`src/rtl/perf_counter_bank.sv`:
```
// Bank of NUM_EV qualified event counters plus a cycle counter, with sticky
// overflow flags, synchronous clear and an atomic shadow snapshot for readout.
module perf_counter_bank #(
  parameter  int NUM_EV = 4,
  parameter  int CNT_W  = 32,
  parameter  int SAT    = 1,
  localparam int SEL_W  = $clog2(NUM_EV + 1)
) (
  input  logic               clk_i,
  input  logic               rst_ni,
  input  logic               en_i,
  input  logic [NUM_EV-1:0]  ev_i,
  input  logic               clr_i,
  input  logic               snap_i,
  input  logic [SEL_W-1:0]   rd_sel_i,
  output logic [CNT_W-1:0]   rd_data_o,
  output logic [NUM_EV:0]    ovf_o,
  output logic               snap_valid_o
);

  localparam int NCH = NUM_EV + 1;

  logic [CNT_W-1:0] cnt_q    [NCH];
  logic [CNT_W-1:0] cnt_d    [NCH];
  logic [CNT_W-1:0] shadow_q [NCH];
  logic [NCH-1:0]   ovf_q, ovf_d;
  logic [NCH-1:0]   inc;
  logic [CNT_W-1:0] rd_data_q, rd_data_d;
  logic             snap_valid_q;

  // The top channel is the cycle counter; it counts whenever the qualifier is high.
  assign inc = {en_i, ev_i & {NUM_EV{en_i}}};

  always_comb begin
    ovf_d = ovf_q;
    for (int i = 0; i < NCH; i++) begin
      cnt_d[i] = cnt_q[i];
      if (clr_i) begin
        cnt_d[i] = '0;
        ovf_d[i] = 1'b0;
      end else if (inc[i]) begin
        if (&cnt_q[i]) begin
          ovf_d[i] = 1'b1;
          cnt_d[i] = (SAT != 0) ? '1 : '0;
        end else begin
          cnt_d[i] = cnt_q[i] + CNT_W'(1);
        end
      end
    end
  end

  always_comb begin
    rd_data_d = '0;
    if (rd_sel_i <= SEL_W'(NUM_EV)) rd_data_d = shadow_q[rd_sel_i];
  end

  // Shadows sample the live values from before this edge, so snap+clr keeps the pre-clear totals.
  always_ff @(posedge clk_i or negedge rst_ni) begin
    if (!rst_ni) begin
      for (int i = 0; i < NCH; i++) begin
        cnt_q[i]    <= '0;
        shadow_q[i] <= '0;
      end
      ovf_q        <= '0;
      rd_data_q    <= '0;
      snap_valid_q <= 1'b0;
    end else begin
      for (int i = 0; i < NCH; i++) begin
        cnt_q[i] <= cnt_d[i];
        if (snap_i) shadow_q[i] <= cnt_q[i];
      end
      ovf_q     <= ovf_d;
      rd_data_q <= rd_data_d;
      if (snap_i) snap_valid_q <= 1'b1;
    end
  end

  assign rd_data_o    = rd_data_q;
  assign ovf_o        = ovf_q;
  assign snap_valid_o = snap_valid_q;

endmodule

```
`config.mk`:
```
export PLATFORM = asap7
export DESIGN_NAME = perf_counter_bank
export DESIGN_NICKNAME = d
export VERILOG_FILES = /design/src/rtl/perf_counter_bank.sv
export SDC_FILE = /design/constraint.sdc
export NUM_CORES = 1
export LEC_CHECK = 0
export ABC_CLOCK_PERIOD_IN_PS = 770
export BUFFER_PORTS_ARGS = -buffer_cell BUFx3_ASAP7_75t_R
export CORE_UTILIZATION = 60
export CORNER = TC
export CTS_CLUSTER_DIAMETER = 5
export DETAILED_ROUTE_END_ITERATION = 10
export PLACE_DENSITY = 0.77
export SETUP_SLACK_MARGIN = 5.0
export SYNTH_ARGS = -nofsm -noshare
export SYNTH_HDL_FRONTEND = slang
export SYNTH_SLANG_ARGS = --single-unit
export TNS_END_PERCENT = 50
```
`constraint.sdc`:
```
# times in ps, capacitances in fF
create_clock -name clk_i -period 770 [get_ports clk_i]
set_input_delay 192.5 -clock clk_i [delete_from_list [all_inputs] [get_ports clk_i]]
set_output_delay 192.5 -clock clk_i [all_outputs]
set_load 5 [all_outputs]
```
Word level (Yosys, flattened, before mapping):

Index checks and enable logic that the tools add are counted.

* output and inout bits: 38
* bits in registers: 358
* word-level logic and storage cells: 80

* multiplexer cells: 34
* add/sub/neg operators: 5
* reduce and logical (&&, ||, !) cells: 20
* $lt $le $gt $ge: 2
* bitwise operators: 2

Operators with widths (count)
* two-way mux 32 bit: 18
* adder 32 x 1 -> 32 bit (second input constant): 5
* AND reduction 32 bit: 5
* binary-select mux 32 bit (select 3 bit): 1
* nonzero test 2 bit: 10
* two-way mux 1 bit: 15
* AND reduction 2 bit: 5
* bitwise AND 4 bit: 1
* greater-or-equal comparator 4 bit (second input constant): 1
* NOT 3 -> 4 bit: 1
* <= comparator 3 bit (second input constant): 1

Logic depth before layout (Yosys ltp):

Gate-level depths: netlist (run 1).

* depth after elaboration: 5
* mapped depth: 9
* mapped depth without buffers: 5

Worst setup path after synthesis (run 1):

No wires, ideal clock.

* path kind: input -> register
* start point: in en_i
* end point: reg cnt_q[116] (netlist name)
* data arrival time: 409.8 ps
* slack: 340.8 ps
* stages: 7
* required time: 750.6 ps
* cells stage by stage: BUFx2 > NAND2x1 > OR2x2 > OR5x1 > INVx2 > BUFx2 > AO31x2

* word-level cells in the longest chain between the ends: 2

Ends and longest elaborated chain
* start, declared: RTL line 11 `input logic en_i,`
* bitwise AND 4 bit: RTL line 32 `assign inc = {en_i, ev_i & {NUM_EV{en_i}}};`
* nonzero test 2 bit (no line)
* end signal, assigned by index: RTL line 69 `cnt_q[i] <= cnt_d[i];`
* end, declared: RTL line 23 `logic [CNT_W-1:0] cnt_q [NCH];`

Every way passes these cells.
A chain may end at the register's enable or synchronous reset.

Worst setup path after layout (run 1):

* start point: in en_i
* end point: reg cnt_q[93] (netlist name)

Same word-level chain as after synthesis.

==> results of run 1 <==
[worst register-to-register path: stages, from the launching register on]
cell         delay [ps]
DFFASRHQNx1          80
OR4x2                65
OR2x2                44
OR5x1                57
OR4x1               108
BUFx3                67
OAI21x1              14
[cells in the mapped netlist]
library cell  count
DFFASRHQNx1     358
NAND2x1         233
INVx1           220
OA21x2          210
AO21x1          120
BUFx2           119
OR4x1           115
OR3x1            96
OAI21x1          79
NOR2x1           58
OR2x2            50
AND2x2           47
XNOR2x2          45
OR5x1            44
OAI22x1          32
XOR2x2           30
OA211x2          26
AND3x1           14
NOR3x1           14
BUFx3             9
AOI21x1           6
AO221x1           5
AOI221x1          5
BUFx6f            4
AOI211x1          3
AND4x1            2
AO31x2            2
BUFx12f           2
OR4x2             2
AND5x1            1
AO21x2            1
BUFx4f            1
INVx2             1
OA31x2            1
TIEHIx1           1
[report_power, final]
group,switching [mW],internal (mW)
logic,0.0940,0.0576
clock network,0.291,0.463
registers,0.0169,0.388
[placed cells by master (no fill, tap or decap), types with 2 or more instances in the layout]
master,instances
AND2x2,47
AND3x1,14
AND4x1,2
AO21x1,120
AO221x1,5
AO31x2,2
AOI211x1,3
AOI21x1,6
AOI221x1,5
BUFx10,6
BUFx16f,43
BUFx3,54
BUFx6f,4
BUFx8,10
CKINVDCx5p33,2
DFFASRHQNx1,358
INVx1,219
INVx2,2
INVx3,5
INVx4,5
INVx5,7
INVx6,7
INVx8,4
NAND2x1,233
NOR2x1,58
NOR3x1,14
OA211x2,26
OA21x2,210
OAI21x1,79
OAI22x1,32
OR2x2,50
OR3x1,96
OR4x1,115
OR4x2,2
OR5x1,44
TIEHIx1,358
XNOR2x2,45
XOR2x2,30
[final cells by class]
class,instances,area share (%)
clock inverter,32,1.339
sequential,358,42.41
multi-input combinational,1241,39.95
clock buffer,56,5.007
tap,160,1.458
inverter,221,3.030
timing repair buffer,62,1.913
tie,358,4.893
[through the flow]
stage	instances	hold slack [ps]
floorplan	2313	55.11
global route	2488	51.53
CTS	2488	49.41
finish	2488	49.99
detailed placement	2400	57.16
global placement	2400	56.23
[metal layers]
metal / vias to the layer above / wire length [um] / part of all wire, % / track usage, %
M7: - / 0 / 0 / 0
M6: 0 / 3 / 0.051 / 0
M5: 2 / 108 / 1.9 / 2.067
M4: 110 / 696 / 12 / 2.957
M3: 1334 / 2927 / 50 / 24.94
M2: 10840 / 2089 / 36 / 30.93
M1: 6927 / - / - / -
[cell families (layout without fill, tap and decap cells)]
kind of cell / Yosys count / in the layout / synth area share (%)
other cells: 1 / 358 / 0.01540
simple gates: 676 / 676 / 22.27
buf+inv: 356 / 371 / 7.172
compound gates: 490 / 490 / 18.52
flops: 358 / 358 / 47.79
xor+xnor: 75 / 75 / 4.236
[state kept, by name, indices dropped and copies added (netlist names)]
register and count:
cnt_q 160, shadow_q 160, rd_data_o 32, ovf_o 5, snap_valid_o 1
[worst min-delay path by stage]
stage / startpoint / endpoint / cells after the start
after floorplan: shadow_q[0] / rd_data_o[0] / 1
after global placement: shadow_q[25] / rd_data_o[25] / 1
after detailed placement: shadow_q[14] / rd_data_o[14] / 1
after CTS: shadow_q[6] / rd_data_o[6] / 1
after global routing: shadow_q[0] / rd_data_o[0] / 1
final: shadow_q[6] / rd_data_o[6] / 1
==> run metrics, run 1 <==
final net count=2301; run status=finished, violations left; CTS root buffer=BUFx8; Post-CTS Setup Bufs=0; Mapped Cells=1956; Crit path top cell by count=BUFx3; setup slack after placement=187.0 ps; die area=564.3 um^2; Routed Antenna Nets=0; post_cts resized=0; Syn Area/Cell=0.1452 um^2; GR Overflow Total=0; Worst-path clk slew=12 ps; leakage power=218.4 nW; first-pass GRT wire length=9.141 mm; R2R cell count=6; fraction of layout cells with a size suffix above 1=24.31%; ANT cells=0; post-layout util=68.25%; startpoint types=input port; max_cap viols=0; CP Depth=6; area leader, netlist=DFFASRHQNx1; number of buffers created by CTS=47; area taken by multi-input logic gates=127.9 um^2; cell area after layout=320.0 um^2; critical path peak fanout=22; CP required=836 ps; critical path arrival=568 ps; worst hold path class=reg2reg; P&R area growth vs syn=12.69%; largest cells by area after synthesis=DFFASRHQNx1, OA21x2, NAND2x1; Synth warnings=1; Buf/Inv on CP=2; Synth top area share=47.79%; die width=23.76 um; failing checks=max-slew violations; # hold bufs at CTS=0; endpoints failing hold=0; Critical Path Max Stage Delay=108 ps; H-tree Lvls=2; crit path time final=501.4 ps; GRT Util Overall=12.35%; Final HPWL DP=4.007 mm; CTS sink cnt=358; global placement routability congestion=0.6037; Fin Setup TNS=0 ps; critical path class=in2reg; reg2reg start=cnt_q[64]; flop-to-flop setup slack=309 ps; core area=468.9 um^2; FF-to-FF End=cnt_q[93]; final clock skew=10.28 ps; crit end category=flop; vias=19.22k; CP startpoint=en_i; final-report setup violation count=0; Slew @ Worst Pin=342.7 ps; # DRC=0; post-synthesis sequential area ratio=47.79%; Unique masters post-synth=35; Max Freq=1994 MHz; # fillers=2321; total power=1.310 mW; # IOs=50; largest net degree at the start of global routing=158; Critical path destination=cnt_q[93]; crit path cell chain=BUFx3, NAND2x1, OR5x1, OR4x1, BUFx3, OAI21x1; max-slew violations=45; clock latency on the worst-skew pair=100 ps; Yosys reg bits=358; Initial Util=60.57%; PwrDens=4095 nW/um^2; CTS tree=built; vias in the first global route=16.98k; Register Area=135.7 um^2; dpl cell area=299.7 um^2; slowest CP cell=OR4x1; Tcrit/Tclk final=65.12%; row count=80; mapped cell area=284.0 um^2; Via density=7.723; wire length per cell=2.342 um; DR iter-0 viols=585; Top delay family on crit path=simple AND/OR/NAND/NOR gates; relative slew slack=-7.082%; RSZ-0062 raised after global routing=no; 1st-pass router iterations=6; Peak VDD IR=0.004453 V; Setup WS post-layout=268.6 ps; Detailed Route WL=5.826 mm; # port buffers=49; Die Y=23.76 um; Clock Path Buffers=3
Note: power is estimated with default switching activity, not from simulation.
==> run 2: changes to the inputs <==
--- a/config.mk
+++ b/config.mk
@@ -5,7 +5,8 @@
 export SDC_FILE = /design/constraint.sdc
 export NUM_CORES = 1
 export LEC_CHECK = 0
-export ABC_CLOCK_PERIOD_IN_PS = 770
+export ABC_AREA = 1
+export ABC_CLOCK_PERIOD_IN_PS = 480
 export BUFFER_PORTS_ARGS = -buffer_cell BUFx3_ASAP7_75t_R
 export CORE_UTILIZATION = 60
 export CORNER = TC
==> constraint.sdc (replaced) <==
# times in ps, capacitances in fF
create_clock -name clk_i -period 480 [get_ports clk_i]
set_input_delay 120 -clock clk_i [delete_from_list [all_inputs] [get_ports clk_i]]
set_output_delay 120 -clock clk_i [all_outputs]
set_load 5 [all_outputs]
==> run metrics, run 2 <==
run status=complete, no violations; row count=85 (+6.3%); Max Freq=2811 MHz; fraction of layout cells with a size suffix above 1=14.13% (-10 points); Critical Path Max Stage Delay=75 ps (-33 ps); Initial Util=60.93% (+0.37 points); # fillers=2726 (+17%); # DRC=0 (unchanged); slowest CP cell=DFFASRHQNx1; Fin Setup TNS=0 ps (unchanged); Slew @ Worst Pin=259.7 ps (-83.01 ps); Via density=7.413 (-4.0%); Register Area=135.7 um^2 (unchanged); CTS root buffer=BUFx8; crit path time final=355.8 ps; Yosys reg bits=358 (unchanged); asr flop ratio synth=100.0% (unchanged); post-synthesis sequential area ratio=41.79% (-6.0 points); setup slack after placement=81.03 ps (-106.0 ps); first-pass GRT wire length=11.06 mm (+21%); wire length on M2=2.570 mm (+23%); Synth warnings=1 (unchanged); # IOs=50 (unchanged); Peak VDD IR=0.003113 V (-30%); Worst-path clk slew=13 ps (about the same); fin cells=3037 (+22%); core area=532.9 um^2 (+14%); # hold bufs at CTS=0 (unchanged); Synth top area share=41.79% (-6.0 points); routed wl M3=3.529 mm (+21%); # port buffers=49 (unchanged); H-tree Lvls=2 (unchanged); mapped cell area=324.7 um^2 (+14%); Routed Antenna Nets=0 (unchanged); GR Overflow Total=0 (unchanged); startpoint types=flop; 1st-pass router iterations=4 (-2); area taken by multi-input logic gates=167.8 um^2 (+31%); main combinational cell family by area after synthesis=simple AND/OR/NAND/NOR gates; Top delay family on crit path=simple AND/OR/NAND/NOR gates; cell area after layout=369.8 um^2 (+16%); wire length per cell=2.351 um (+0.39%); post_cts resized=0 (unchanged); worst hold path class=in2async; commonest non-fill, non-tap cells in the layout=NOR2x1, NAND2x1, DFFASRHQNx1, TIEHIx1, AO21x1; most common cell after layout, fill and taps aside=NOR2x1; largest net degree at the start of global routing=123 (-22%); global placement routability congestion=0.5980 (-0.94%); final-report setup violation count=0 (unchanged); dpl cell area=344.0 um^2 (+15%); crit path cell chain=NOR2x2, NAND2x2, NOR2x2, NAND2x2, NOR2x2, NAND2x2, INVx2, AO21x1; PwrDens=5624 nW/um^2 (+37%); clock latency on the worst-skew pair=104 ps (+4 ps); CP required=569 ps (-267 ps); commonest cells in the netlist=NOR2x1, NAND2x1, DFFASRHQNx1, AO21x1, INVx1; Post-CTS Setup Bufs=0 (unchanged); Unique masters post-synth=34 (-2.9%); vias in the first global route=20.13k (+19%); ANT cells=0 (unchanged); relative slew slack=18.86% (+26 points); Syn Area/Cell=0.1332 um^2 (-8.3%); crit end category=flop; vias=22.51k (+17%); XOR/XNOR Fraction of Synth Area=0.5433% (-3.7 points); Setup WS post-layout=124.2 ps (-144.4 ps); post-synthesis adder-cell area fraction=0% (unchanged); top-count cell post-synth=NOR2x1; critical path arrival=445 ps (-123 ps); critical path peak fanout=11 (-50%); Post-Place Cells=2939 (+22%); max-slew violations=0 (-100%); Simple-Gate Fraction of Synth Area=29.41% (+7.1 points); Final HPWL DP=5.276 mm (+32%); leakage power=261.3 nW (+20%); endpoints failing hold=0 (unchanged); largest cells by area after synthesis=DFFASRHQNx1, NOR2x1, NAND2x1; critical path class=reg2reg; predominant post-synthesis flop cell=DFFASRHQNx1; complex-gate fraction of the synthesized area=21.71% (+3.2 points); CTS tree=built; number of buffers created by CTS=52 (+11%); Die Y=25.26 um (+6.3%); final net count=2835 (+23%); Detailed Route WL=7.139 mm (+23%); post-layout util=69.39% (+1.1 points); area leader, netlist=DFFASRHQNx1; die area=638.2 um^2 (+13%); M4 Wirelength=893 um (+28%); final clock skew=12.08 ps (+1.796 ps); RSZ-0062 raised after global routing=no; P&R area growth vs syn=13.88%; Tcrit/Tclk final=74.12%; Buf/Inv on CP=1 (-1); CTS sink cnt=358 (unchanged); max_cap viols=0 (unchanged); GRT Util Overall=13.46% (+1.1 points); DR iter-0 viols=600 (+2.6%); Clock Path Buffers=3 (unchanged); die width=25.26 um (+6.3%); Mapped Cells=2438 (+25%)
==> run 2: changes by cell type after synthesis, moves of 46 or more <==
cell     delta
OR3x1      -87
OR4x1     -111
OR2x2      -46
NAND2x1   +145
AOI21x1    +84
OA21x2    -151
AND2x2     +54
OAI21x1    +68
AO21x1    +177
NOR2x1    +359
==> run 2: cell families (layout without fill, tap and decap cells) <==
family | Yosys count | count (layout)
DFF | 358 | 358
buffers and inverters | 374 | 446
AOI/OAI and AO/OA | 668 | 668
xor gates and xnor gates | 11 | 11
other | 1 | 358
and+or+nand+nor | 1026 | 1026
==> run 2: path summary, 6_finish.rpt <==
check | start | to | slack, ps | cells after the start
worst max register to register | cnt_q[64] | cnt_q[66] | 124 | 8
min in group clk_i | shadow_q[10] | rd_data_o[10] | 57 | 1
worst min-delay path | rst_ni | cnt_q[103] | 17 | 1
max in group asynchronous | rst_ni | cnt_q[84] | 291 | 2
worst max-delay path | cnt_q[64] | cnt_q[66] | 124 | 8
worst min register to register | shadow_q[10] | rd_data_o[10] | 57 | 1
==> run 2: layout make-up <==
| type | instances | share of cell area (%) |
|---|---|---|
| inverter | 261 | 3.119 |
| clock buffer | 57 | 4.613 |
| sequential | 358 | 36.70 |
| timing repair buffer | 87 | 2.255 |
| tie | 358 | 4.235 |
| tap | 170 | 1.341 |
| clock inverter | 41 | 2.374 |
| multi-input combinational | 1705 | 45.37 |
==> run 2: metal layers <==
metal  global-route usage (%)  vias up  share of wire, %
M3                      26.89     1587                49
M4                      3.312      143                13
M2                      33.63    12550                36
M1                          -     8235                 -
M7                          0        -                 0
M6                          0        0                 0
M5                      2.313        0               2.1
==> run 2: per-stage QoR <==
stage	total power, mW	hold WS (ps)
after detailed placement	0.7090	56.63
after global placement	0.7073	56.02
after floorplan	0.6676	53.90
final	2.080	16.81
after CTS	2.083	18.82
after global routing	2.131	12.95
==> run 2: where the power goes <==
part           switching (mW)  internal, mW  total, mW
clock network           0.556         0.823       1.38
registers              0.0124         0.515      0.527
logic                   0.123        0.0506      0.173
